### config.mk
export PLATFORM = asap7
export DESIGN_NAME = fifo_write_arbiter
export DESIGN_NICKNAME = d
export VERILOG_FILES = /design/src/rtl/fifo_write_arbiter.sv
export SDC_FILE = /design/constraint.sdc
export NUM_CORES = 1
export LEC_CHECK = 0
export BUFFER_PORTS_ARGS = -buffer_cell BUFx2_ASAP7_75t_R
export CAP_MARGIN = 5
export CORE_MARGIN = 1
export CORE_UTILIZATION = 37
export CORNER = BC
export CTS_CLUSTER_DIAMETER = 30
export CTS_CLUSTER_SIZE = 14
export DETAILED_ROUTE_END_ITERATION = 6
export HOLD_SLACK_MARGIN = 12.0
export PLACE_DENSITY = 0.83
export SLEW_MARGIN = 20
export SYNTH_ARGS = -nofsm -noshare
export SYNTH_HDL_FRONTEND = slang
export SYNTH_SLANG_ARGS = --single-unit
export TNS_END_PERCENT = 100
### constraint.sdc
# times in ps, capacitances in fF
create_clock -name clk_i -period 190 [get_ports clk_i]
set_input_delay 28.5 -clock clk_i [delete_from_list [all_inputs] [get_ports clk_i]]
set_output_delay 28.5 -clock clk_i [all_outputs]
set_load 5 [all_outputs]
### src/rtl/fifo_write_arbiter.sv
// Round-robin arbiter that shares one FIFO write port between two burst sources.
// The winning source owns the port for len+1 words; FIFO back-pressure comes in on wrfull_i.
module fifo_write_arbiter #(
    parameter int DW = 32,
    parameter int LW = 8
) (
    input  logic          clk_i,
    input  logic          reset_n_i,
    input  logic          req0_i,
    input  logic [LW-1:0] len0_i,
    input  logic          valid0_i,
    input  logic [DW-1:0] data0_i,
    output logic          gnt0_o,
    output logic          ack0_o,
    input  logic          req1_i,
    input  logic [LW-1:0] len1_i,
    input  logic          valid1_i,
    input  logic [DW-1:0] data1_i,
    output logic          gnt1_o,
    output logic          ack1_o,
    input  logic          wrfull_i,
    output logic          wrreq_o,
    output logic [DW-1:0] data_o,
    output logic          busy_o,
    output logic [1:0]    dbg_state_o
);

    localparam logic [1:0] ST_IDLE  = 2'd0;
    localparam logic [1:0] ST_GRANT = 2'd1;
    localparam logic [1:0] ST_BURST = 2'd2;
    localparam logic [1:0] ST_GAP   = 2'd3;

    logic [1:0]    state;
    logic          owner;
    logic          last_owner;
    logic [LW-1:0] cnt;
    logic          winner;
    logic          valid_sel;
    logic          wr_hs;

    // Handshake: a word moves only in BURST when the owner is valid and the FIFO is not full;
    // ack to the owner equals wrreq_o in that cycle, the other source never sees an ack.
    always_comb begin
        winner    = (req0_i && req1_i) ? ~last_owner : req1_i;
        valid_sel = owner ? valid1_i : valid0_i;
        wr_hs     = (state == ST_BURST) && valid_sel && !wrfull_i;
    end

    always_ff @(posedge clk_i or negedge reset_n_i) begin
        if (!reset_n_i) begin
            state      <= ST_IDLE;
            owner      <= 1'b0;
            last_owner <= 1'b1;
            cnt        <= '0;
        end else begin
            case (state)
                ST_IDLE: begin
                    if (req0_i || req1_i) begin
                        owner <= winner;
                        cnt   <= winner ? len1_i : len0_i;
                        state <= ST_GRANT;
                    end
                end
                ST_GRANT: state <= ST_BURST;
                ST_BURST: begin
                    if (wr_hs) begin
                        if (cnt == '0) state <= ST_GAP;
                        else           cnt   <= cnt - 1'b1;
                    end
                end
                default: begin
                    // Dead cycle lets the finished source drop req before re-arbitration.
                    last_owner <= owner;
                    state      <= ST_IDLE;
                end
            endcase
        end
    end

    assign busy_o      = (state == ST_GRANT) || (state == ST_BURST);
    assign gnt0_o      = busy_o && !owner;
    assign gnt1_o      = busy_o && owner;
    assign wrreq_o     = wr_hs;
    assign ack0_o      = wr_hs && !owner;
    assign ack1_o      = wr_hs && owner;
    assign data_o      = owner ? data1_i : data0_i;
    assign dbg_state_o = state;

endmodule

==> results.sh, run 1 <==
export IMPL_status="finished clean"
export IMPL_clockPowerShare_pct=3.2
export IMPL_hold_ws_ps=17.7
export IMPL_power_share_switching_pct=46.2
export IMPL_dp_hpwl_um=582
export IMPL_yosys_area_top_type="DFFASRHQNx1"
export IMPL_insertion_delay_ps=30
export IMPL_ctsRootBufferMaster="BUFx2"
export IMPL_async_flop_share_pct=100
export IMPL_rrSetupSlack_ps=6
export IMPL_cts_sinks=12
export IMPL_totalWireLength_um=728
export IMPL_coreArea_um2=50.8
export IMPL_setup_viol=0
export IMPL_grt_max_degree=18
export IMPL_synth_top_flop_cell="DFFASRHQNx1"
export IMPL_fmax_ghz=5.30
export IMPL_portBuffers=126
export IMPL_die_area_um2=86.5
export IMPL_p_sw_mw=0.729
export IMPL_synthCells=181
export IMPL_yosys_top_cells_area="DFFASRHQNx1 (23%), AO21x1 (21%), AND2x2 (18%)"
export IMPL_htreeDepth=1
export IMPL_num_rows=26
export IMPL_via_per_inst=6.29
export IMPL_power_density_nw_per_um2=47200
export IMPL_endpoint="wrreq_o"
export IMPL_gp_congestion=0.605
export IMPL_crit_type="reg2out"
export IMPL_fp_dieW_um=9.30
export IMPL_clockBufferDepth=2
export IMPL_drive_above_1_share_pct=65.1
export IMPL_r2r_start="owner"
export IMPL_reg2regPathDepth=6
export IMPL_crit_start="owner"
export IMPL_ir_worst_vdd_uv=8370
export IMPL_drv_cap=0
export IMPL_start_util_pct=38.8
export IMPL_grt_pass1_wl_mm=1.11
export IMPL_cp_end_kind="primary output"
export IMPL_drt_pass1_iter_count=3
export IMPL_hp_class="in2async"
export IMPL_final_hold_viol_count=0
export IMPL_p_leak_nw=20.4
export IMPL_synth_warnings=1
export IMPL_drtIter0Drc=53
export IMPL_route_vias_total=2433
export IMPL_synth_top_area_share_pct=23.1
export IMPL_synth_cell_type_count=25
export IMPL_postSynthAreaPerCell_um2=0.109
export IMPL_cts_clk_slew_worst_paths_ps=15
export IMPL_min_period_over_period_pct=99.3
export IMPL_ios=127
export IMPL_critPathMaxFanout=3
export IMPL_fin_crit_ps=189
export IMPL_cts_buffers=3
export IMPL_critical_path_arrival_ps=160
export IMPL_syn_area_um2=19.7
export IMPL_layout_common_cells="BUFx2 (96), BUFx3 (51), AO21x1 (48)"
export IMPL_track_usage_pct=10.0
export IMPL_grt_pass1_vias=2406
export IMPL_grt_overflow_total=0
export IMPL_r2r_end="cnt[0]"
export IMPL_final_net_count=424
export IMPL_rsz0062_at_grt="true"
export IMPL_ys_ff_latch=12
export IMPL_drc=0
export IMPL_maxSlewHeadroom_pct=80.7
export IMPL_intPower_mw=0.847
export IMPL_start_kind="flop"
export IMPL_wire_per_inst_um=1.88
export IMPL_diodes=0
export IMPL_pwr_share_comb_pct=83.7
export IMPL_worst_slew_pin_slew_ps=61.7
export IMPL_seqPwrFrac_pct=13.1
export IMPL_syn2layout_area_growth_pct=69.5
export IMPL_total_power_mw=1.58
export IMPL_final_common_cell="BUFx2"
export IMPL_cts_tree="built"
export IMPL_ant_nets=0
export IMPL_critPathRequiredTime_ps=162
export IMPL_slew_viol_final=0
export IMPL_ys_seq_area_share_pct=23.1
export IMPL_clock_skew_ps=1.98
export IMPL_die_y_um=9.30
[worst min path at each step]
stage                     slack [ps]          to  cells after the start
after floorplan                    3  last_owner                      0
after global placement            33      cnt[4]                      1
after detailed placement          33      cnt[4]                      1
after CTS                         17      cnt[2]                      3
after global routing              18      cnt[2]                      3
final                             18      cnt[2]                      3
[Yosys cell counts, types with 3 or more instances]
master       number
BUFx2            10
OA211x2          10
DFFASRHQNx1      12
OR3x1             7
NOR2x1            4
AO22x1            7
OA21x2            3
INVx1            13
AO21x1           48
AND2x2           40
AND3x1            9
[cell families after synthesis]
family / synth area share, %
AO/OA/AOI/OAI: 36.5
XOR/XNOR: 1.63
buffers and inverters: 8.06
flip-flops: 23.1
other: 0.222
AND/OR/NAND/NOR: 30.5
[per-layer routing]
layer	part of all wire [%]	track usage [%]	wire length [µm]	vias to the layer above
M1	-	-	-	928
M2	28	18.3	204	1161
M5	14	7.93	104	0
M7	0	0	0	-
M6	0	0	0	0
M3	46	19.5	334	236
M4	12	3.47	84	108
[stage by stage]
stage / setup slack, ps / TNS (ps) / util (%) / std cells / cell area [µm²]
final: 1.34 / 0 / 65.8 / 387 / 33.4
after global routing: -2.46 / -13.7 / 65.8 / 387 / 33.4
after CTS: 0.543 / 0 / 64.1 / 386 / 32.5
after detailed placement: 5.18 / 0 / 61.2 / 371 / 31.1
after global placement: 7.74 / 0 / 61.2 / 371 / 31.1
after floorplan: -2.40 / -2.40 / - / 192 / 20.2
[power groups by stage]
stage / logic, mW / clock network, mW / registers [mW]
3_5_place_dp: 1.16 / 0 / 0.211
5_1_grt: 1.36 / 0.0524 / 0.209
6_report: 1.32 / 0.0511 / 0.206
2_1_floorplan: 0.874 / 0 / 0.203
4_1_cts: 1.24 / 0.0510 / 0.206
3_3_place_gp: 1.15 / 0 / 0.210
[registers in the layout (all words and copies together), names as in the netlist]
| register | cells |
|---|---|
| cnt | 8 |
| dbg_state_o | 2 |
| last_owner | 1 |
| owner | 1 |
[critical path, cell delays in order (launching register included)]
cell and delay, ps:
DFFASRHQNx1 44, BUFx3 19, AND2x2 15, AO21x1 19, AND2x2 19, BUFx6f 14
[area by class of cell]
type | instances | area [µm²]
Fill cell | 273 | 17.4
Multi-Input combinational cell | 142 | 13.6
Timing Repair Buffer | 152 | 12.3
Sequential cell | 12 | 4.55
Tap cell | 52 | 1.52
Inverter | 14 | 0.656
Tie cell | 12 | 0.525
Clock buffer | 3 | 0.219
[what timing repair did]
item,in CTS,in global routing
setup buffers,7,1
endpoints found under the hold margin,12,0
pin swaps,1,2
hold buffers,3,0
gates cloned,2,0
gates resized for setup,11,44
endpoints found under the setup margin,35,39
Power figures use the tool's default switching activity.
==> run 2, diff against run 1 <==
- ABC_AREA: not set -> 1
- CORE_UTILIZATION: 37 -> 39
- PLACE_DENSITY: 0.83 -> not set
- PLACE_DENSITY_LB_ADDON: not set -> 0.1
==> run 2 against run 1 <==
Clock skew fell by 0.19 ps. Count of clock-buffer cells in the layout is the same. Sequential cell count did not move. Critical path depth is the same. Setup slack lost 0.54 ps. Hold slack improved by 4.9 ps. Largest power group unchanged.
==> results.sh, run 2 <==
export IMPL_status="finished clean"
export IMPL_gp_congestion=0.529
export IMPL_syn2layout_area_growth_pct=63.3
export IMPL_synth_top_area_share_pct=20.3
export IMPL_num_rows=27
export IMPL_rsz0062_at_grt="true"
export IMPL_ir_worst_vdd_uv=9200
export IMPL_min_period_over_period_pct=99.6
export IMPL_hp_class="in2reg"
export IMPL_drc=0
export IMPL_final_net_count=455
export IMPL_cp_end_kind="primary output"
export IMPL_drv_cap=0
export IMPL_wire_per_inst_um=1.67
export IMPL_synth_common_cells="AND2x2 (36), AO21x1 (36), NAND2x1 (24), INVx1 (19), OAI21x1 (19)"
export IMPL_fp_dieW_um=9.58
export IMPL_setup_viol=0
export IMPL_route_vias_total=2404
export IMPL_critPathRequiredTime_ps=162
export IMPL_cts_buffers=3
export IMPL_min_path_cells=5
export IMPL_synth_warnings=1
export IMPL_coreArea_um2=54.7
export IMPL_dp_hpwl_um=583
export IMPL_synth_cell_type_count=23
export IMPL_ctsRootBufferMaster="BUFx2"
export IMPL_htreeDepth=1
export IMPL_hold_ws_ps=22.6
export IMPL_p_leak_nw=21.8
export IMPL_grt_pass1_vias=2332
export IMPL_fin_crit_ps=189
export IMPL_slew_viol_final=0
export IMPL_power_density_nw_per_um2=49000
export IMPL_syn_area_um2=22.4
export IMPL_diodes=0
export IMPL_reg2regPathDepth=9
export IMPL_insertion_delay_ps=30
export IMPL_grt_max_degree=17
export IMPL_synth_top_flop_cell="DFFASRHQNx1"
export IMPL_fillers=339
export IMPL_cts_sinks=12
export IMPL_final_common_cell="BUFx2"
export IMPL_portBuffers=126
export IMPL_drtIter0Drc=30
export IMPL_final_hold_viol_count=0
export IMPL_cts_clk_slew_worst_paths_ps=16
export IMPL_clockBufferDepth=2
export IMPL_ios=127
export IMPL_ant_nets=0
export IMPL_drt_pass1_iter_count=3
export IMPL_crit_type="reg2out"
export IMPL_clock_skew_ps=1.78
export IMPL_yosys_top_cells_area="DFFASRHQNx1 (20%), AND2x2 (14%), AO21x1 (14%)"
export IMPL_cts_tree="built"
export IMPL_wl_m2_um=225
export IMPL_critPathMaxFanout=8
export IMPL_async_flop_share_pct=100
export IMPL_ys_ff_latch=12
export IMPL_start_util_pct=40.9
export IMPL_grt_overflow_total=0
export IMPL_worst_slew_pin_slew_ps=69.0
export IMPL_die_area_um2=91.7
export IMPL_top_register="cnt"
export IMPL_start_kind="flop"
export IMPL_drive_above_1_share_pct=58.7
export IMPL_postSynthAreaPerCell_um2=0.109
export IMPL_fmax_ghz=5.29
export IMPL_die_y_um=9.58
export IMPL_track_usage_pct=9.29
export IMPL_grt_pass1_wl_mm=1.08
export IMPL_ys_seq_area_share_pct=20.3
export IMPL_largest_reg_flops=8
export IMPL_via_per_inst=5.72
export IMPL_totalWireLength_um=703
export IMPL_wl_m3_um=287
export IMPL_yosys_area_top_type="DFFASRHQNx1"
export IMPL_layout_common_cells="BUFx2 (98), BUFx3 (55), AND2x2 (36), AO21x1 (36), NAND2x1 (23)"
export IMPL_wl_m4_um=102
export IMPL_critical_path_arrival_ps=161
export IMPL_synthCells=206
export IMPL_total_power_mw=1.79
export IMPL_rrSetupSlack_ps=5
export IMPL_maxSlewHeadroom_pct=78.4
-- run 2: layout make-up --
type                       count  area, µm²  share of cell area, %
tie                           12      0.525                   1.44
timing repair buffer         156       12.6                   34.5
sequential                    12       4.55                   12.4
multi-input combinational    160       15.9                   43.6
inverter                      23       1.15                   3.15
tap                           54       1.57                   4.31
clock buffer                   3      0.219                  0.598
-- run 2: final timing paths --
kind,startpoint,end
max,owner,data_o[24]
min,len1_i[5],cnt[5]
max reg2reg,owner,cnt[0]
min reg2reg,cnt[3],cnt[3]
max in group asynchronous,reset_n_i,cnt[5]
min in group asynchronous,reset_n_i,cnt[6]
-- run 2: cell families after synthesis --
family	after synthesis	synth area share, %
AND/OR/NAND/NOR	82	34.2
AO/OA/AOI/OAI	74	33.8
buffers and inverters	33	8.59
flip-flops	12	20.3
XOR/XNOR	4	2.86
other	1	0.195
-- run 2: repair_timing --
action,CTS,global route
hold buffers,3,0
setup buffers,6,5
pin swaps,1,6
cloned,3,2
endpoints found under the setup margin,36,40
hold endpoints to repair,12,0
gates resized for setup,30,25
-- run 2: worst max-delay path, stage by stage, from the launching register on --
cell	delay (ps)
DFFASRHQNx1	46
BUFx6f	20
BUFx6f	15
AND2x2	15
AO21x1	15
BUFx3	16
-- run 2: routing by layer --
metal	part of all wire [%]	track usage, %
M2	32	19.4
M3	41	17.1
M4	15	4.20
M5	12	5.15
M6	0	0
M7	0	0
-- run 2: metrics by stage --
stage / TNS [ps] / util [%] / setup WS [ps] / instance area (µm²) / std cells
3_5_place_dp: 0 / 61.9 / 8.73 / 33.9 / 399
3_3_place_gp: 0 / 61.9 / 11.8 / 33.9 / 399
2_1_floorplan: 0 / - / 7.36 / 22.9 / 217
6_report: 0 / 66.8 / 0.798 / 36.6 / 420
5_1_grt: -57.7 / 66.8 / -3.84 / 36.6 / 420
4_1_cts: -4.15 / 65.0 / -0.860 / 35.6 / 414
-- run 2: report_power, final --
part           leakage (nW)  switching, mW  internal [mW]
Combinational          20.3          0.836          0.697
Clock                 0.130         0.0300         0.0214
Sequential             1.40         0.0424          0.165
==> run 3, diff against run 2 <==
- SETUP_SLACK_MARGIN: not set -> 50.0
==> run 3 against run 2 <==
The run now ends with setup timing unresolved. Cell count grew 3.8%. Total power up 22%. Count of clock-buffer cells in the layout up 1. Fmax fell by 1.5%. Setup slack worse by 2.9 ps. Clock skew is 0.69 ps higher. Hold slack got worse by 2.3 ps. Combinational power is 25% higher. Register-to-register slack got worse by 5 ps. Via count is 2.2% higher. Critical path type unchanged.
==> results.sh, run 3 (synthesized netlist as in run 2, its figures left out) <==
export IMPL_critPathRequiredTime_ps=162
export IMPL_wire_per_inst_um=1.63
export IMPL_total_power_mw=2.20
export IMPL_dp_hpwl_um=556
export IMPL_diodes=0
export IMPL_insertion_delay_ps=31
export IMPL_portBuffers=126
export IMPL_p_leak_nw=28.9
export IMPL_track_usage_pct=9.16
export IMPL_cts_buffers=3
export IMPL_totalWireLength_um=710
export IMPL_grt_overflow_total=0
export IMPL_setup_viol=10
export IMPL_fin_util_pct=77.7
export IMPL_fin_ws_ps=-2.13
export IMPL_fp_dieW_um=9.58
export IMPL_critical_path_arrival_ps=164
export IMPL_grt_max_degree=35
export IMPL_largest_reg_flops=8
export IMPL_final_net_count=470
export IMPL_clock_skew_ps=2.47
export IMPL_ctsRootBufferMaster="BUFx2"
export IMPL_drive_above_1_share_pct=69.1
export IMPL_num_rows=27
export IMPL_rsz0062_at_grt="true"
export IMPL_grt_pass1_vias=2389
export IMPL_power_density_nw_per_um2=51600
export IMPL_htreeDepth=1
export IMPL_r2r_end="cnt[2]"
export IMPL_gp_congestion=0.535
export IMPL_final_hold_viol_count=0
export IMPL_final_common_cell="BUFx2"
export IMPL_seq_area_um2=4.55
export IMPL_fmax_ghz=5.20
export IMPL_fin_crit_ps=192
export IMPL_die_y_um=9.58
export IMPL_worst_slew_pin_slew_ps=71.4
export IMPL_route_vias_total=2458
export IMPL_top_register="cnt"
export IMPL_cts_tree="built"
export IMPL_ant_nets=0
export IMPL_slew_viol_final=0
export IMPL_ir_worst_vdd_uv=9640
export IMPL_hp_class="in2async"
export IMPL_crit_type="reg2out"
export IMPL_start_util_pct=40.9
export IMPL_grt_pass1_wl_mm=1.07
export IMPL_syn2layout_area_growth_pct=89.8
export IMPL_cts_sinks=12
export IMPL_coreArea_um2=54.7
export IMPL_tns_ps=-5.60
export IMPL_min_period_over_period_pct=101
export IMPL_drv_cap=0
export IMPL_cts_clk_slew_worst_paths_ps=19
export IMPL_drtIter0Drc=21
export IMPL_via_per_inst=5.64
export IMPL_start_kind="flop"
export IMPL_r2r_start="owner"
export IMPL_layout_common_cells="BUFx2 (93), BUFx3 (46), BUFx6f (30)"
export IMPL_critPathMaxFanout=6
export IMPL_fillers=264
export IMPL_clockBufferDepth=2
export IMPL_drt_pass1_iter_count=2
export IMPL_multiInputGateArea_um2=18.2
export IMPL_status="complete, but fails checks"
export IMPL_drc=0
export IMPL_reg2regPathDepth=10
export IMPL_die_area_um2=91.7
export IMPL_rrSetupSlack_ps=-0.02
export IMPL_ios=127
export IMPL_violations="setup timing"
export IMPL_maxSlewHeadroom_pct=77.7
export IMPL_cp_end_kind="primary output"
## run 3: power breakdown
part	switching [mW]	total [mW]	internal (mW)	leakage (nW)
registers	0.0375	0.202	0.165	1.40
logic	0.925	1.91	0.988	27.3
clock network	0.0350	0.0798	0.0448	0.283
## run 3: worst max path at each step
stage,startpoint,end,slack (ps),cells past startpoint
after CTS,owner,wrreq_o,-2,7
after global placement,owner,data_o[26],16,4
after floorplan,dbg_state_o[0],cnt[0],10,7
after global routing,owner,wrreq_o,-8,7
final,owner,data_o[3],-2,5
after detailed placement,owner,data_o[27],15,4
## run 3: timing repair
action / in CTS / in global routing
resized for setup: 91 / 24
setup endpoints to repair: 49 / 50
setup buffers: 19 / 7
hold buffers: 4 / 0
pin swaps: 12 / 3
cloned: 2 / 1
hold endpoints to repair: 12 / 0
## run 3: layout make-up
cell class	count	area share, %
Inverter	23	3.16
Multi-Input combinational cell	160	42.7
Tie cell	12	1.23
Clock buffer	4	0.926
Timing Repair Buffer	170	37.3
Sequential cell	12	10.7
Tap cell	54	3.70
Timing Repair inverter	1	0.240
## run 3: stage by stage
step	setup WS [ps]	cells	hold WS, ps	cell area (µm²)
5_1_grt	-7.80	436	19.6	42.5
6_report	-2.13	436	20.3	42.5
2_1_floorplan	10.3	217	2.71	25.8
3_3_place_gp	16.3	399	32.8	36.1
3_5_place_dp	15.1	399	32.8	36.1
4_1_cts	-1.54	428	20.1	41.1
## run 3: routing by layer
metal / up-vias / global-route usage [%] / wire [µm]
M7: - / 0 / 0
M6: 0 / 0 / 0
M5: 0 / 4.10 / 64
M4: 67 / 3.47 / 104
M3: 182 / 18.3 / 319
M2: 1207 / 18.9 / 222
M1: 1002 / - / -
## run 3: critical path, cell delays in order, from the launching register on
cell	delay (ps)
DFFASRHQNx1	44
BUFx6f	18
BUFx6f	18
AND2x2	17
AO21x2	17
BUFx3	16
